===== config.mk =====
export PLATFORM = asap7
export DESIGN_NAME = shift_sequencer
export DESIGN_NICKNAME = d
export VERILOG_FILES = /design/src/rtl/shift_seq_pkg.sv /design/src/rtl/shift1_stage.sv /design/src/rtl/shift_left.sv /design/src/rtl/shift_sequencer.sv
export SDC_FILE = /design/constraint.sdc
export NUM_CORES = 1
export LEC_CHECK = 0
export BUFFER_PORTS_ARGS = -buffer_cell BUFx2_ASAP7_75t_R
export CAP_MARGIN = 20
export CELL_PAD_IN_SITES_DETAIL_PLACEMENT = 1
export CELL_PAD_IN_SITES_GLOBAL_PLACEMENT = 1
export CORE_MARGIN = 1
export CORE_UTILIZATION = 47
export CORNER = TC
export CTS_CLUSTER_DIAMETER = 25
export DETAILED_ROUTE_END_ITERATION = 7
export GPL_TIMING_DRIVEN = 0
export MAX_ROUTING_LAYER = M5
export PLACE_DENSITY = 0.93
export SKIP_CTS_REPAIR_TIMING = 1
export SLEW_MARGIN = 10
export SYNTH_ARGS = -nofsm -noshare
export SYNTH_HDL_FRONTEND = slang
export SYNTH_HIERARCHICAL = 1
export SYNTH_MINIMUM_KEEP_SIZE = 0
export SYNTH_SLANG_ARGS = --single-unit
export TNS_END_PERCENT = 20

===== constraint.sdc =====
# times in ps, capacitances in fF
create_clock -name clk -period 520 [get_ports clk]
set_input_delay 78 -clock clk [delete_from_list [all_inputs] [get_ports clk]]
set_output_delay 78 -clock clk [all_outputs]
set_load 1 [all_outputs]

===== src/rtl/shift_seq_pkg.sv =====
// Shared types for the multicycle shift sequencer: op encodings and FSM states.
// Latency: n/a (types and helpers only).
// Backpressure: n/a.
package shift_seq_pkg;

    // Shift operation encodings as carried on the op port
    typedef enum logic [1:0] {
        SH_SLL = 2'b00,
        SH_SRL = 2'b01,
        SH_SRA = 2'b10,
        SH_BAD = 2'b11
    } shift_op_t;

    // Sequencer control states
    typedef enum logic [1:0] {
        S_IDLE  = 2'b00,
        S_SHIFT = 2'b01,
        S_DONE  = 2'b10
    } seq_state_t;

    // An op that performs no shifting and completes immediately with an error flag
    function automatic logic is_bad_op(input shift_op_t o);
        return (o == SH_BAD);
    endfunction

endpackage


===== src/rtl/shift1_stage.sv =====
// Single-bit shift step for SLL/SRL/SRA; illegal op passes data through unchanged.
// Latency: combinational.
// Backpressure: none.
module shift1_stage
    import shift_seq_pkg::*;
#(
    parameter int WIDTH = 16
) (
    input  logic [WIDTH-1:0] data,
    input  shift_op_t        op,
    output logic [WIDTH-1:0] dout
);

    logic [WIDTH-1:0] sll_dat;

    shift_left #(
        .WIDTH (WIDTH),
        .SHIFT (1)
    ) u_sll (
        .din  (data),
        .dout (sll_dat)
    );

    // Select the one-bit step for the requested op; SRA replicates the current sign bit
    always_comb begin
        dout = data;
        case (op)
            SH_SLL:  dout = sll_dat;
            SH_SRL:  dout = {1'b0, data[WIDTH-1:1]};
            SH_SRA:  dout = {data[WIDTH-1], data[WIDTH-1:1]};
            default: dout = data;
        endcase
    end

endmodule


===== src/rtl/shift_left.sv =====
// Constant shift-left by SHIFT bit positions, zero fill; bits shifted out are lost.
// Latency: combinational.
// Backpressure: none.
module shift_left #(
    parameter int WIDTH = 16,
    parameter int SHIFT = 1
) (
    input  logic [WIDTH-1:0] din,
    output logic [WIDTH-1:0] dout
);

    assign dout = din << SHIFT;

endmodule


===== src/rtl/shift_sequencer.sv =====
// Multicycle SLL/SRL/SRA controller: one bit per cycle for shamt cycles, then result handshake.
// Latency: accept edge to result_valid = shamt+1 cycles (1 cycle for shamt=0 or illegal op).
// Backpressure: result held until result_ready; start_ready only in IDLE, so new work waits for the result handshake.
module shift_sequencer
    import shift_seq_pkg::*;
#(
    parameter  int WIDTH   = 16,
    localparam int SHAMT_W = $clog2(WIDTH)
) (
    input  logic               clk,
    input  logic               reset,
    input  logic               start_valid,
    output logic               start_ready,
    input  logic [1:0]         op,
    input  logic [SHAMT_W-1:0] shamt,
    input  logic [WIDTH-1:0]   din,
    output logic [WIDTH-1:0]   result,
    output logic               result_valid,
    input  logic               result_ready,
    output logic               op_err,
    output logic               busy
);

    seq_state_t         state;
    seq_state_t         state_nxt;
    logic [WIDTH-1:0]   data;
    logic [WIDTH-1:0]   step_dat;
    logic [SHAMT_W-1:0] count;
    shift_op_t          op_r;
    shift_op_t          op_in;
    logic               accept;
    logic               last_step;
    logic               res_hs;

    assign op_in     = shift_op_t'(op);
    assign accept    = start_valid && start_ready;
    assign last_step = (count == SHAMT_W'(1));
    assign res_hs    = result_valid && result_ready;

    shift1_stage #(
        .WIDTH (WIDTH)
    ) u_step (
        .data (data),
        .op   (op_r),
        .dout (step_dat)
    );

    // FSM state register
    always_ff @(posedge clk) begin
        if (reset) begin
            state <= S_IDLE;
        end else begin
            state <= state_nxt;
        end
    end

    // Next-state: zero shift or illegal op skips straight to DONE; DONE leaves only on the result handshake
    always_comb begin
        state_nxt = state;
        case (state)
            S_IDLE: begin
                if (accept) begin
                    if ((shamt == '0) || is_bad_op(op_in)) begin
                        state_nxt = S_DONE;
                    end else begin
                        state_nxt = S_SHIFT;
                    end
                end
            end
            S_SHIFT: begin
                if (last_step) begin
                    state_nxt = S_DONE;
                end
            end
            S_DONE: begin
                if (res_hs) begin
                    state_nxt = S_IDLE;
                end
            end
            default: state_nxt = S_IDLE;
        endcase
    end

    // Per-state outputs: request side is open only while idle
    always_comb begin
        start_ready = 1'b0;
        busy        = 1'b0;
        case (state)
            S_IDLE:  start_ready = 1'b1;
            S_SHIFT: busy        = 1'b1;
            S_DONE:  busy        = 1'b1;
            default: begin
                start_ready = 1'b0;
                busy        = 1'b0;
            end
        endcase
    end

    // Working registers: capture the request on accept, then take one shift step per SHIFT cycle
    always_ff @(posedge clk) begin
        if (reset) begin
            data  <= '0;
            count <= '0;
            op_r  <= SH_SLL;
        end else begin
            if (state == S_IDLE) begin
                if (accept) begin
                    data  <= din;
                    count <= shamt;
                    op_r  <= op_in;
                end
            end else if (state == S_SHIFT) begin
                data  <= step_dat;
                count <= count - 1'b1;
            end
        end
    end

    // Result registers: load once on the first DONE cycle, hold until consumed; result keeps its value afterwards
    always_ff @(posedge clk) begin
        if (reset) begin
            result       <= '0;
            result_valid <= 1'b0;
            op_err       <= 1'b0;
        end else if (state == S_DONE) begin
            if (!result_valid) begin
                result       <= data;
                result_valid <= 1'b1;
                op_err       <= is_bad_op(op_r);
            end else if (result_ready) begin
                result_valid <= 1'b0;
                op_err       <= 1'b0;
            end
        end
    end

endmodule

===== asap7_excerpts/config.mk =====
# Some lines of asap7/config.mk
# The design's config.mk overrides what is set with ?=.
export DONT_USE_CELLS          = *x1p*_ASAP7* *xp*_ASAP7*
export DONT_USE_CELLS          += SDF* ICG*
export IO_PLACER_H             ?= M4
export IO_PLACER_V             ?= M5
export PLACE_DENSITY ?= 0.60
export MIN_ROUTING_LAYER       ?= M2
export MIN_CLK_ROUTING_LAYER   ?= M4
export MAX_ROUTING_LAYER       ?= M7

===== asap7_excerpts/tech.lef =====
# Some lines of asap7/lef/asap7_tech_1x_201209.lef
LAYER M1
  TYPE ROUTING ;
  DIRECTION VERTICAL ;
  PITCH 0.036 ;
  WIDTH 0.018 ;
END M1
LAYER M2
  TYPE ROUTING ;
  DIRECTION HORIZONTAL ;
  WIDTH 0.018 ;
  PITCH 0.045 0.036 ;
END M2
LAYER M3
  TYPE ROUTING ;
  DIRECTION VERTICAL ;
  PITCH 0.036 ;
  WIDTH 0.018 ;
END M3
LAYER M4
  TYPE ROUTING ;
  DIRECTION HORIZONTAL ;
  PITCH 0.048 ;
  WIDTH 0.024 ;
END M4
LAYER M5
  TYPE ROUTING ;
  DIRECTION VERTICAL ;
  PITCH 0.048 ;
  WIDTH 0.024 ;
END M5
LAYER M6
  TYPE ROUTING ;
  DIRECTION HORIZONTAL ;
  PITCH 0.064 ;
  WIDTH 0.032 ;
END M6
LAYER M7
  TYPE ROUTING ;
  DIRECTION VERTICAL ;
  PITCH 0.064 ;
  WIDTH 0.032 ;
  TYPE ROUTING ;
  DIRECTION VERTICAL ;
END M7
# Some lines of asap7/lef/asap7sc7p5t_28_R_1x_220121a.lef
SITE asap7sc7p5t
  CLASS CORE ;
  SIZE 0.054 BY 0.270 ;
END asap7sc7p5t

===== asap7_excerpts/setRC.tcl =====
# Some lines of asap7/setRC.tcl
# Resistance in kohm and capacitance in fF, per um of wire. Final timing uses extracted values instead.
set_layer_rc -layer M2 -resistance 4.62311E-02 -capacitance 1.84542E-01
set_layer_rc -layer M3 -resistance 3.63251E-02 -capacitance 1.53955E-01
set_layer_rc -layer M4 -resistance 2.03083E-02 -capacitance 1.89434E-01
set_layer_rc -layer M5 -resistance 1.93005E-02 -capacitance 1.71593E-01
set_layer_rc -layer M6 -resistance 1.18619E-02 -capacitance 1.76146E-01
set_layer_rc -layer M7 -resistance 1.25311E-02 -capacitance 1.47030E-01
set_wire_rc -signal -resistance 3.23151E-02 -capacitance 1.73323E-01
set_wire_rc -clock -resistance 5.13971E-02 -capacitance 1.44549E-01

===== asap7_excerpts/cells.lib =====
/* Excerpt of the cell library that the flow read, with its values unchanged. It holds, for a
   selection of cell families, the type with the most instances after synthesis of run 1. Some cells
   of the worst setup path after synthesis of run 1 are included. Delay tables are given for some
   arcs of that path, cut to the rows and columns near its slews and loads. Where several tables fit
   an arc's edges, the slowest sets its delay; tables that set no delay on this path are left out.
   Further tables are examples, with their first few index points only. Units and nominal
   conditions, the same in each file, are given once. Other cells, attributes and tables are
   omitted. */
/* asap7/lib/NLDM/asap7sc7p5t_AO_RVT_TT_nldm_211120.lib.gz */
library (asap7sc7p5t_AO_RVT_TT_nldm_211120) {
  delay_model : table_lookup;
  capacitive_load_unit (1,ff);
  leakage_power_unit : "1pW";
  time_unit : "1ps";
  voltage_unit : "1V";
  nom_temperature : 25;
  nom_voltage : 0.7;
  operating_conditions (PVT_0P7V_25C) {
    process : 1;
    temperature : 25;
    voltage : 0.7;
  }
  lu_table_template (delay_template_7x7_x1) {
    variable_1 : input_net_transition;
    variable_2 : total_output_net_capacitance;
  }
  cell (AO21x2_ASAP7_75t_R) {
    area : 0.10206;
    pin (Y) {
      direction : output;
      function : "(A1 * A2) + (B)";
      max_capacitance : 92.16;
      timing () {
        related_pin : "B";
        timing_sense : positive_unate;
        timing_type : combinational;
        when : "(!A1 * A2)";
        cell_fall (delay_template_7x7_x1) {
          index_1 ("10, 20, 40");
          index_2 ("1.44, 2.88");
          values ( \
            "26.6295, 30.1124", \
            "29.1894, 32.6963", \
            "34.1224, 37.5864" \
          );
        }
      }
    }
    pin (A1) {
      direction : input;
      capacitance : 0.556339;
    }
    pin (A2) {
      direction : input;
      capacitance : 0.5718;
    }
    pin (B) {
      direction : input;
      capacitance : 0.572446;
    }
  }
}
/* asap7/lib/NLDM/asap7sc7p5t_INVBUF_RVT_TT_nldm_220122.lib.gz */
library (asap7sc7p5t_INVBUF_RVT_TT_nldm_211120) {
  lu_table_template (delay_template_7x7_x1) {
    variable_1 : input_net_transition;
    variable_2 : total_output_net_capacitance;
  }
  cell (BUFx3_ASAP7_75t_R) {
    area : 0.08748;
    pin (Y) {
      direction : output;
      function : "A";
      max_capacitance : 92.16;
      timing () {
        related_pin : "A";
        timing_sense : positive_unate;
        timing_type : combinational;
        cell_fall (delay_template_7x7_x1) {
          index_1 ("20, 40");
          index_2 ("2.88, 5.76");
          values ( \
            "24.2364, 27.9728", \
            "30.5576, 34.4179" \
          );
        }
      }
    }
    pin (A) {
      direction : input;
      capacitance : 0.62959;
    }
  }
  cell (INVx1_ASAP7_75t_R) {
    area : 0.04374;
    leakage_power () {
      value : 51.1588;
    }
    pin (Y) {
      direction : output;
      function : "!A";
      max_capacitance : 46.08;
    }
    pin (A) {
      direction : input;
      capacitance : 0.619928;
    }
  }
  cell (INVx2_ASAP7_75t_R) {
    area : 0.05832;
    pin (Y) {
      direction : output;
      function : "!A";
      max_capacitance : 92.16;
      timing () {
        related_pin : "A";
        timing_sense : negative_unate;
        timing_type : combinational;
        cell_fall (delay_template_7x7_x1) {
          index_1 ("40, 80");
          index_2 ("2.88, 5.76");
          values ( \
            "17.2747, 24.2315", \
            "22.9061, 32.6405" \
          );
        }
      }
    }
    pin (A) {
      direction : input;
      capacitance : 1.19281;
    }
  }
}
/* asap7/lib/NLDM/asap7sc7p5t_OA_RVT_TT_nldm_211120.lib.gz */
library (asap7sc7p5t_OA_RVT_TT_nldm_211120) {
  lu_table_template (delay_template_7x7_x1) {
    variable_1 : input_net_transition;
    variable_2 : total_output_net_capacitance;
  }
  power_lut_template (power_template_7x7_x1) {
    variable_1 : input_transition_time;
    variable_2 : total_output_net_capacitance;
  }
  cell (OA211x2_ASAP7_75t_R) {
    area : 0.11664;
    leakage_power () {
      value : 158.446;
    }
    pin (Y) {
      direction : output;
      function : "(A1 * B * C) + (A2 * B * C)";
      max_capacitance : 92.16;
      timing () {
        related_pin : "B";
        timing_sense : positive_unate;
        timing_type : combinational;
        when : "(A1 * A2 * C)";
        cell_fall (delay_template_7x7_x1) {
          index_1 ("5, 10, 20");
          index_2 ("1.44, 2.88, 5.76");
          values ( \
            "35.09, 39.0991, 45.5272", \
            "36.8354, 40.8781, 47.2683", \
            "40.1358, 44.159, 50.5925" \
          );
        }
      }
      internal_power () {
        related_pin : "C";
        when : "(!A1 * A2 * B)";
        rise_power (power_template_7x7_x1) {
          index_1 ("5, 10, 20");
          index_2 ("1.44, 2.88, 5.76");
          values ( \
            "0.182451, 0.188444, 0.196101", \
            "0.18054, 0.186668, 0.194851", \
            "0.179179, 0.184837, 0.192528" \
          );
        }
      }
    }
    pin (A1) {
      direction : input;
      capacitance : 0.488092;
    }
    pin (A2) {
      direction : input;
      capacitance : 0.516908;
    }
    pin (B) {
      direction : input;
      capacitance : 0.393812;
    }
    pin (C) {
      direction : input;
      capacitance : 0.404454;
    }
  }
}
/* asap7/lib/NLDM/asap7sc7p5t_SEQ_RVT_TT_nldm_220123.lib */
library (asap7sc7p5t_SEQ_RVT_TT_nldm_220123) {
  lu_table_template (delay_template_7x7) {
    variable_1 : input_net_transition;
    variable_2 : total_output_net_capacitance;
  }
  power_lut_template (passive_power_template_7x1) {
    variable_1 : input_transition_time;
  }
  cell (DFFHQNx1_ASAP7_75t_R) {
    area : 0.2916;
    leakage_power () {
      value : 229.737;
    }
    pin (QN) {
      direction : output;
      function : "IQN";
      max_capacitance : 46.08;
      timing () {
        related_pin : "CLK";
        timing_sense : non_unate;
        timing_type : rising_edge;
        cell_fall (delay_template_7x7) {
          index_1 ("5, 10");
          index_2 ("0.72, 1.44");
          values ( \
            "45.3965, 50.6291", \
            "47.1353, 52.3665" \
          );
        }
      }
    }
    pin (CLK) {
      direction : input;
      capacitance : 0.474736;
      internal_power () {
        when : "(!D * !QN)";
        fall_power (passive_power_template_7x1) {
          index_1 ("5, 10");
          values ( \
            "0.573837, 0.570405" \
          );
        }
      }
    }
    pin (D) {
      direction : input;
      capacitance : 0.558822;
    }
    ff (IQN,IQNN) {
      clocked_on : "CLK";
      next_state : "!D";
    }
  }
}
/* asap7/lib/NLDM/asap7sc7p5t_SIMPLE_RVT_TT_nldm_211120.lib.gz */
library (asap7sc7p5t_SIMPLE_RVT_TT_nldm_211120) {
  lu_table_template (delay_template_7x7_x1) {
    variable_1 : input_net_transition;
    variable_2 : total_output_net_capacitance;
  }
  cell (OR2x2_ASAP7_75t_R) {
    area : 0.08748;
    leakage_power () {
      value : 150.186;
    }
    pin (Y) {
      direction : output;
      function : "(A) + (B)";
      max_capacitance : 92.16;
      timing () {
        related_pin : "B";
        timing_sense : positive_unate;
        timing_type : combinational;
        cell_fall (delay_template_7x7_x1) {
          index_1 ("5, 10");
          index_2 ("1.44, 2.88, 5.76");
          values ( \
            "22.7402, 26.1801, 31.8515", \
            "24.0987, 27.5225, 33.2169" \
          );
        }
      }
    }
    pin (A) {
      direction : input;
      capacitance : 0.506717;
    }
    pin (B) {
      direction : input;
      capacitance : 0.520764;
    }
  }
}

Use of the excerpt's cells after synthesis of run 1
Cells by type: OA211x2 (count 53, area 6.182 um^2); OR2x2 (count 45, area 3.937 um^2); INVx1 (count 44, area 1.925 um^2); DFFHQNx1 (count 42, area 12.247 um^2); AO21x2 (count 12, area 1.225 um^2); BUFx3 (count 9, area 0.787 um^2); INVx2 (count 3, area 0.175 um^2); types not in the excerpt (21) (count 144, area 13.384 um^2); all cells (count 352, area 39.862 um^2).

Cell delays on the worst setup path before layout of run 1
Ideal clock, no wire load.

Path type: register to register. Launch clock arrival: 0.0 ps.

Arc by arc: DFFHQNx1 (timing arc CLK to QN, edge in and out rise to fall, input slew 0.0 ps, fanout 2, output load 1.21 fF, cell delay 47.2 ps); INVx1 (timing arc A to Y, edge in and out fall to rise, input slew 23.0 ps, fanout 8, output load 5.07 fF, cell delay 30.9 ps); INVx2 (timing arc A to Y, edge in and out rise to fall, input slew 47.8 ps, fanout 7, output load 3.00 fF, cell delay 18.7 ps); BUFx3 (timing arc A to Y, edge in and out fall to fall, input slew 20.7 ps, fanout 10, output load 4.15 fF, cell delay 26.1 ps); OA211x2 (timing arc C to Y, edge in and out fall to fall, input slew 14.2 ps, fanout 1, output load 0.57 fF, cell delay 37.6 ps); AO21x2 (timing arc B to Y, edge in and out fall to fall, input slew 12.6 ps, fanout 1, output load 0.55 fF, cell delay 25.1 ps); AO21x1 (timing arc A1 to Y, edge in and out fall to fall, input slew 8.6 ps, fanout 1, output load 0.52 fF, cell delay 19.9 ps); OR2x2 (timing arc B to Y, edge in and out fall to fall, input slew 8.6 ps, fanout 1, output load 0.39 fF, cell delay 21.2 ps); OA211x2 (timing arc B to Y, edge in and out fall to fall, input slew 7.9 ps, fanout 1, output load 0.56 fF, cell delay 33.6 ps).

Arrival: 260.4 ps. Required time: 513.2 ps. Slack: 252.8 ps.

==> metrics.md, run 1 <==
| Metric | Value |
|---|---|
| Status | complete, no violations |
| Die area | 125.6 um2 |
| Layout area overhead | 14.96% |
| Data required, critical path | approximately 440 ps |
| Post-detail-place hpwl | between 600 and 700 um |
| Total core area | around 82 um2 |
| Worst-path cell chain | BUFx3 -> BUFx3 -> XOR2x2 -> BUFx2 |
| Power per Cell Area | just under 10,000 nW/um2 |
| Lkg Pwr | about 41 nW |
| Hold WC Path Type | input pin to register |
| Clock sinks | 42 |
| Min Tclk post-route | 303.2 ps |
| Clock tree buffer depth | 2 |
| Root Driver | BUFx2 |
| Final Skew | about 5.2 ps |
| Routed WL per cell | 1.907 um |
| Final hold viol count | 0 |
| CTS tree | built |
| Port Buffers | 45 |
| Complex-gate fraction of the synthesized area | 0.3153 |
| Main combinational cell family by area after synthesis | compound AO/OA/AOI/OAI gates |
| Worst EP arrival | 225 ps |
| M3 wire len | between 400 and 500 um |
| Final nets | between 400 and 500 |
| Most frequent CP cell | BUFx3 |
| Placer Congestion | about 0.57 |
| Most used DFF post-synth | DFFHQNx1 |
| First-pass DRT Iterations | 3 |
| Slew Limit Fails | 0 |
| Initial Util | 0.4873 |
| Fmax | around 3.3 GHz |
| Maximum Capacitance Violations | 0 |
| DR DRC count | 0 |
| Async set or reset register ratio after synthesis | 0 |
| H-tree depth | 2 |
| Total gr overflow | 0 |
| IO Pins | 46 |
| Setup CP Type | register to output pin |
| Setup TNS | 0 ps |
| Syn Area/Cell | between 0.1 and 0.15 um2 |
| VDD IR max | ~2 mV |
| Ys Warns | 34 |
| RSZ-0062 raised after global routing | no |
| CP Buf/Inv Count | 3 |
| Worst setup SP type | register |
| Synth Net Count | roughly 380 |
| Crit. End Element | output pin |
| Via Count | ~3,100 |
| Final core utilization | 0.5603 |
| Die height | 11.21 um |
| M4 routed WL | 60 um |
| Crit-path slowest cell | DFFHQNx1 |
| GRT Util Overall | 0.1175 |
| First-pass GRT wire length | approximately 1500 um |
| # setup viols final | 0 |
| CP max FO | 10 |
| Post-Syn Area | between 30 and 40 um2 |
| Slew margin rel. | 0.8069 |
| DRT iter0 DRCs | 50 |
| XOR/XNOR Fraction of Synth Area | 0.008047 |
| Horiz. Die Dim | between 10 and 15 um |
| Final wirelength | ~900 um |
| Clock latency on the worst-skew pair | 55 ps |
| Post-Syn Instances | about 350 |
| Vias in the first global route | between 3,000 and 4,000 |
| Largest net degree at the start of global routing | 13 |
| Layout fillers | ~670 |
| Adder-Cell Fraction of Synth Area | 0 |
| Delay-heaviest family, CP | buffers and inverters |
| Clock-pin transition on the worst setup and hold timing paths | 39 ps |
| CP peak stage delay | 55 ps |
| Sequential area share after synthesis | 0.3072 |
| Min Hold Slack | 33.02 ps |
| M2 WL | ~360 um |
| Part of the cycle the worst path needs | 0.5831 |
| Ratio of cells with drive above 1 in the final layout | 0.5827 |
| Post-route ant nets | 0 |
| Total CTS buffers | 5 |
| Worst-Margin Slew | a little over 60 ps |
| # rows | 33 |
| Seq cells post-synth | 42 |
| Inserted Diodes | 0 |
| Simple-gate share of the synthesized area | 0.2257 |
| Post-synthesis cell type count | 28 |
| Vias per inst | 6.588 |
## placed cells by master, fill, tap and decap left out
cell and count:
BUFx2 80, OA211x2 53, OR2x2 45, INVx1 44, DFFHQNx1 42, AO21x1 25, AND3x1 21, NAND2x1 21
OA21x2 19, AO21x2 12, BUFx3 9, BUFx6f 4, INVx2 3, AND2x2 3, XOR2x2 2, OAI21x1 2
AND4x1 2, NOR2x1 2, OR3x1 2, AOI21x1 2, OR4x1 2, AOI211x1 2, NAND2x2 1, INVx5 1
OR5x1 1, OR3x2 1, OA31x2 1, BUFx4f 1, BUFx10 1, TIELOx1 1
## flip-flops by register name, indices dropped and copies added (netlist names)
register      flops
data             16
result           16
op_r              2
count             4
op_err            1
state             2
result_valid      1
## path summary, 6_finish.rpt
check,startpoint,to,slack [ps],depth (start not counted)
setup / recovery,state[1],busy,217,4
hold / removal,reset,op_err,33,2
setup reg to reg,op_r[0],data[13],225,8
hold reg to reg,op_r[0],op_err,61,2
## per-layer routing
| metal | GRT usage | vias up | part of all wire |
|---|---|---|---|
| M7 | - | - | 0 |
| M6 | - | 0 | 0 |
| M5 | 0.02145 | 0 | 0.029 |
| M4 | 0.02034 | 27 | 0.067 |
| M3 | 0.1930 | 153 | 0.50 |
| M2 | 0.2009 | 1649 | 0.40 |
| M1 | - | 1274 | - |
## layout make-up
type                            instances  area, um2  area share
Multi-Input combinational cell        219      21.88      0.4776
Sequential cell                        42      12.25      0.2673
Buffer                                 42      3.485     0.07604
Timing Repair Buffer                   45      3.281     0.07159
Inverter                               48      2.202     0.04804
Tap cell                               66      1.925     0.04200
Clock buffer                            8     0.7582     0.01654
Tie cell                                1    0.04374   0.0009545
## per-stage QoR
stage | cell area, um2 | power (mW) | setup slack, ps | cells
2_1_floorplan | 39.86 | 0.3536 | 252.8 | 352
3_3_place_gp | 45.07 | 0.3856 | 232.8 | 463
3_5_place_dp | 45.07 | 0.3900 | 229.8 | 463
4_1_cts | 45.82 | 0.4420 | 216.3 | 471
5_1_grt | 45.82 | 0.4566 | 209.3 | 471
6_report | 45.82 | 0.4409 | 216.8 | 471
## worst register-to-register path, stage delays in order, from the launching register on
cell and delay, ps:
DFFHQNx1 60, INVx1 36, INVx2 25, BUFx3 32
OA211x2 41, AO21x2 26, AO21x1 21, OR2x2 22
OA211x2 34
## where the power goes
| group | total [mW] | switching [mW] | internal, mW |
|---|---|---|---|
| combinational | 0.245 | 0.106 | 0.138 |
| clock | 0.0543 | 0.0311 | 0.0232 |
| sequential | 0.142 | 0.0118 | 0.130 |
| total | 0.441 | 0.149 | 0.292 |
## Yosys cell counts, types with 3 or more instances
library cell / instances / area share
BUFx3: 9 / 0.020
AND3x1: 21 / 0.046
AO21x1: 25 / 0.055
AND2x2: 3 / 0.0066
OR2x2: 45 / 0.099
OA21x2: 19 / 0.049
DFFHQNx1: 42 / 0.31
OA211x2: 53 / 0.16
BUFx6f: 4 / 0.015
AO21x2: 12 / 0.031
NAND2x1: 21 / 0.046
INVx1: 44 / 0.048
BUFx2: 29 / 0.053
INVx2: 3 / 0.0044
## cells by family after synthesis
group / Yosys count
xor gates and xnor gates: 2
AOI/OAI and AO/OA: 116
and+or+nand+nor: 101
buffers and inverters: 90
DFF: 42
other: 1
No activity file was read; power rests on OpenSTA's default activity.
==> run 2, diff against run 1 <==
Settings changed: CORE_UTILIZATION 47 to 44, PLACE_DENSITY 0.93 to 0.88.
Clock period 520 ps to 280 ps, I/O delays scaled along.
==> run 2 against run 1 <==
  * Die area up 5.6%
  * Clock power increased by 88%
  * Register-to-register slack worse by 220 ps
  * Setup slack lost 210 ps
  * Clock-buffer cell count is the same
  * Largest power group unchanged
  * Cell count rose by 1.3%
  * Wire length down 0.45%
  * Worst hold slack lost 22 ps
  * Design area grew 0.92%
  * Sequential power is 86% higher
  * Non-clock buffer count increased by 4
==> metrics.md, run 2 (synthesis results as in run 1) <==
| Metric | Value |
|---|---|
| Layout area overhead | 16.02% |
| Clock latency on the worst-skew pair | 55 ps (about the same) |
| CP Buf/Inv Count | 3 (unchanged) |
| NetSw | 0.2781 mW (+86%) |
| Post-detail-place hpwl | 662.7 um (-2.5%) |
| Total CTS buffers | 5 (unchanged) |
| Min Tclk post-route | roughly 270 ps |
| Largest net degree at the start of global routing | 13 (unchanged) |
| RSZ-0062 raised after global routing | yes |
| Slew Limit Fails | 0 (unchanged) |
| CP peak stage delay | 64 ps (+9 ps) |
| Vias in the first global route | 3,129 (+2.2%) |
| Ratio of cells with drive above 1 in the final layout | 0.5917 (+0.008971) |
| GRT Util Overall | 0.1076 (-0.009859) |
| # setup viols final | 0 (unchanged) |
| Port Buffers | 45 (unchanged) |
| CTS tree | built |
| Final hold viol count | 0 (unchanged) |
| Switching power as a share of total power | 0.3381 (about the same) |
| Root Driver | BUFx2 |
| Inserted Diodes | 0 (unchanged) |
| Lkg Pwr | 41.91 nW (+1.3%) |
| Crit-path slowest cell | DFFHQNx1 |
| Final Skew | 4.681 ps (-0.5403 ps) |
| DRT iter0 DRCs | 59 (+18%) |
| Hold WC Path Type | input pin to register |
| Clock sinks | 42 (unchanged) |
| Crit. End Element | register |
| Total core area | 86.75 um2 (+6.1%) |
| Clock power frac | 0.124 (about the same) |
| Layout fillers | 688 (+3.0%) |
| Final nets | 434 (+0.93%) |
| Initial Util | 0.4595 (-0.02785) |
| CP max FO | 10 (unchanged) |
| Worst-path cell chain | INVx2 -> INVx2 -> BUFx3 -> OA211x2 -> AO21x2 -> AO21x1 -> OR2x2 -> OA211x2 |
| Commonest cells after routing, fill and taps aside | BUFx2, OA211x2, OR2x2, INVx1, DFFHQNx1 |
| First-pass GRT wire length | 1432 um (-1.4%) |
| Worst EP arrival | 329 ps (+104 ps) |
| Slew margin rel. | 0.8336 (+0.02670) |
| # rows | 34 (+3.0%) |
| IO Pins | 46 (unchanged) |
| Die area | 132.7 um2 (+5.6%) |
| Reg power frac | 0.321 (about the same) |
| Data required, critical path | 334 ps (-108 ps) |
| Part of the cycle the worst path needs | 0.9800 |
| Clock tree buffer depth | 2 (unchanged) |
| Horiz. Die Dim | 11.52 um (+2.8%) |
| Status | complete, no violations |
| Vias per inst | 6.667 (+1.2%) |
| Setup CP Type | register to register |
| Clock-pin transition on the worst setup and hold timing paths | 39 ps (about the same) |
| Commonest non-fill, non-tap cell in the layout | BUFx2 |
| Worst setup SP type | register |
| Setup TNS | 0 ps (unchanged) |
| Comb power frac | 0.554 (about the same) |
| Via Count | 3,180 (+2.5%) |
| Power per Cell Area | 17,790 nW/um2 (+85%) |
| Final wirelength | 894 um (-0.45%) |
| Power Total | 0.8226 mW (+87%) |
| Worst-Margin Slew | 53.26 ps (-8.545 ps) |
| Fmax | about 3.6 GHz |
| Delay-heaviest family, CP | compound AO/OA/AOI/OAI gates |
| Top flop regs | data x16, result x16, count x4 |
| VDD IR max | 3.812 mV (+89%) |
| Post-route ant nets | 0 (unchanged) |
| Die height | 11.52 um (+2.8%) |
| Total gr overflow | 0 (unchanged) |
| Maximum Capacitance Violations | 0 (unchanged) |
| Routed WL per cell | 1.874 um (-1.7%) |
| First-pass DRT Iterations | 4 (+1) |
| P_int | 0.5445 mW (+87%) |
| H-tree depth | 2 (unchanged) |
| Placer Congestion | 0.5696 (-0.63%) |
| DR DRC count | 0 (unchanged) |
[run 2: cell count changes in the layout (fill, tap and decap cells not counted)]
cell	previous run	this run
BUFx2	80	81
BUFx3	9	12
INVx1	44	42
INVx2	3	5
[run 2: cell type report]
class                           instances  area (um2)  share of cell area
Clock buffer                            8      0.7582             0.01639
Tie cell                                1     0.04374           0.0009458
Multi-Input combinational cell        219       21.88              0.4732
Buffer                                 42       3.485             0.07535
Timing Repair Buffer                   49       3.616             0.07818
Tap cell                               68       1.983             0.04288
Sequential cell                        42       12.25              0.2648
Inverter                               48       2.231             0.04823
[run 2: final timing paths]
check | start | end | slack, ps | cells after the start
setup / recovery | op_r[0] | data[10] | 6 | 8
hold / removal | reset | op_err | 11 | 3
setup reg to reg | op_r[0] | data[10] | 6 | 8
hold reg to reg | op_err | op_err | 65 | 2
[run 2: power by group through the flow]
stage | clock network [mW] | registers, mW | logic, mW
after floorplan | 0 | 0.270 | 0.387
after global placement | 0 | 0.272 | 0.445
after detailed placement | 0 | 0.273 | 0.451
after CTS | 0.104 | 0.264 | 0.452
after global routing | 0.109 | 0.267 | 0.478
final | 0.102 | 0.264 | 0.456
[run 2: worst min-delay path, stage by stage]
cell and delay (ps):
BUFx2 13, BUFx2 21, AOI21x1 10
[run 2: per-layer routing]
metal / global-route usage / wire length (um) / vias up
M4: 0.01494 / 51 / 29
M6: - / 0 / 0
M5: 0.02689 / 29 / 0
M1: - / - / 1282
M7: - / 0 / -
M3: 0.1730 / 445 / 146
M2: 0.1849 / 367 / 1723
[run 2: metrics by stage]
step	utilization	instances	area [um2]	setup slack (ps)	hold slack, ps
finish	0.5331	477	46.25	5.599	11.17
detailed placement	0.5202	465	45.13	-11.95	62.82
global route	0.5331	477	46.25	-1.629	9.359
floorplan	-	352	39.86	12.81	36.71
CTS	0.5289	473	45.88	-16.07	-3.999
global placement	0.5202	465	45.13	-7.552	62.18
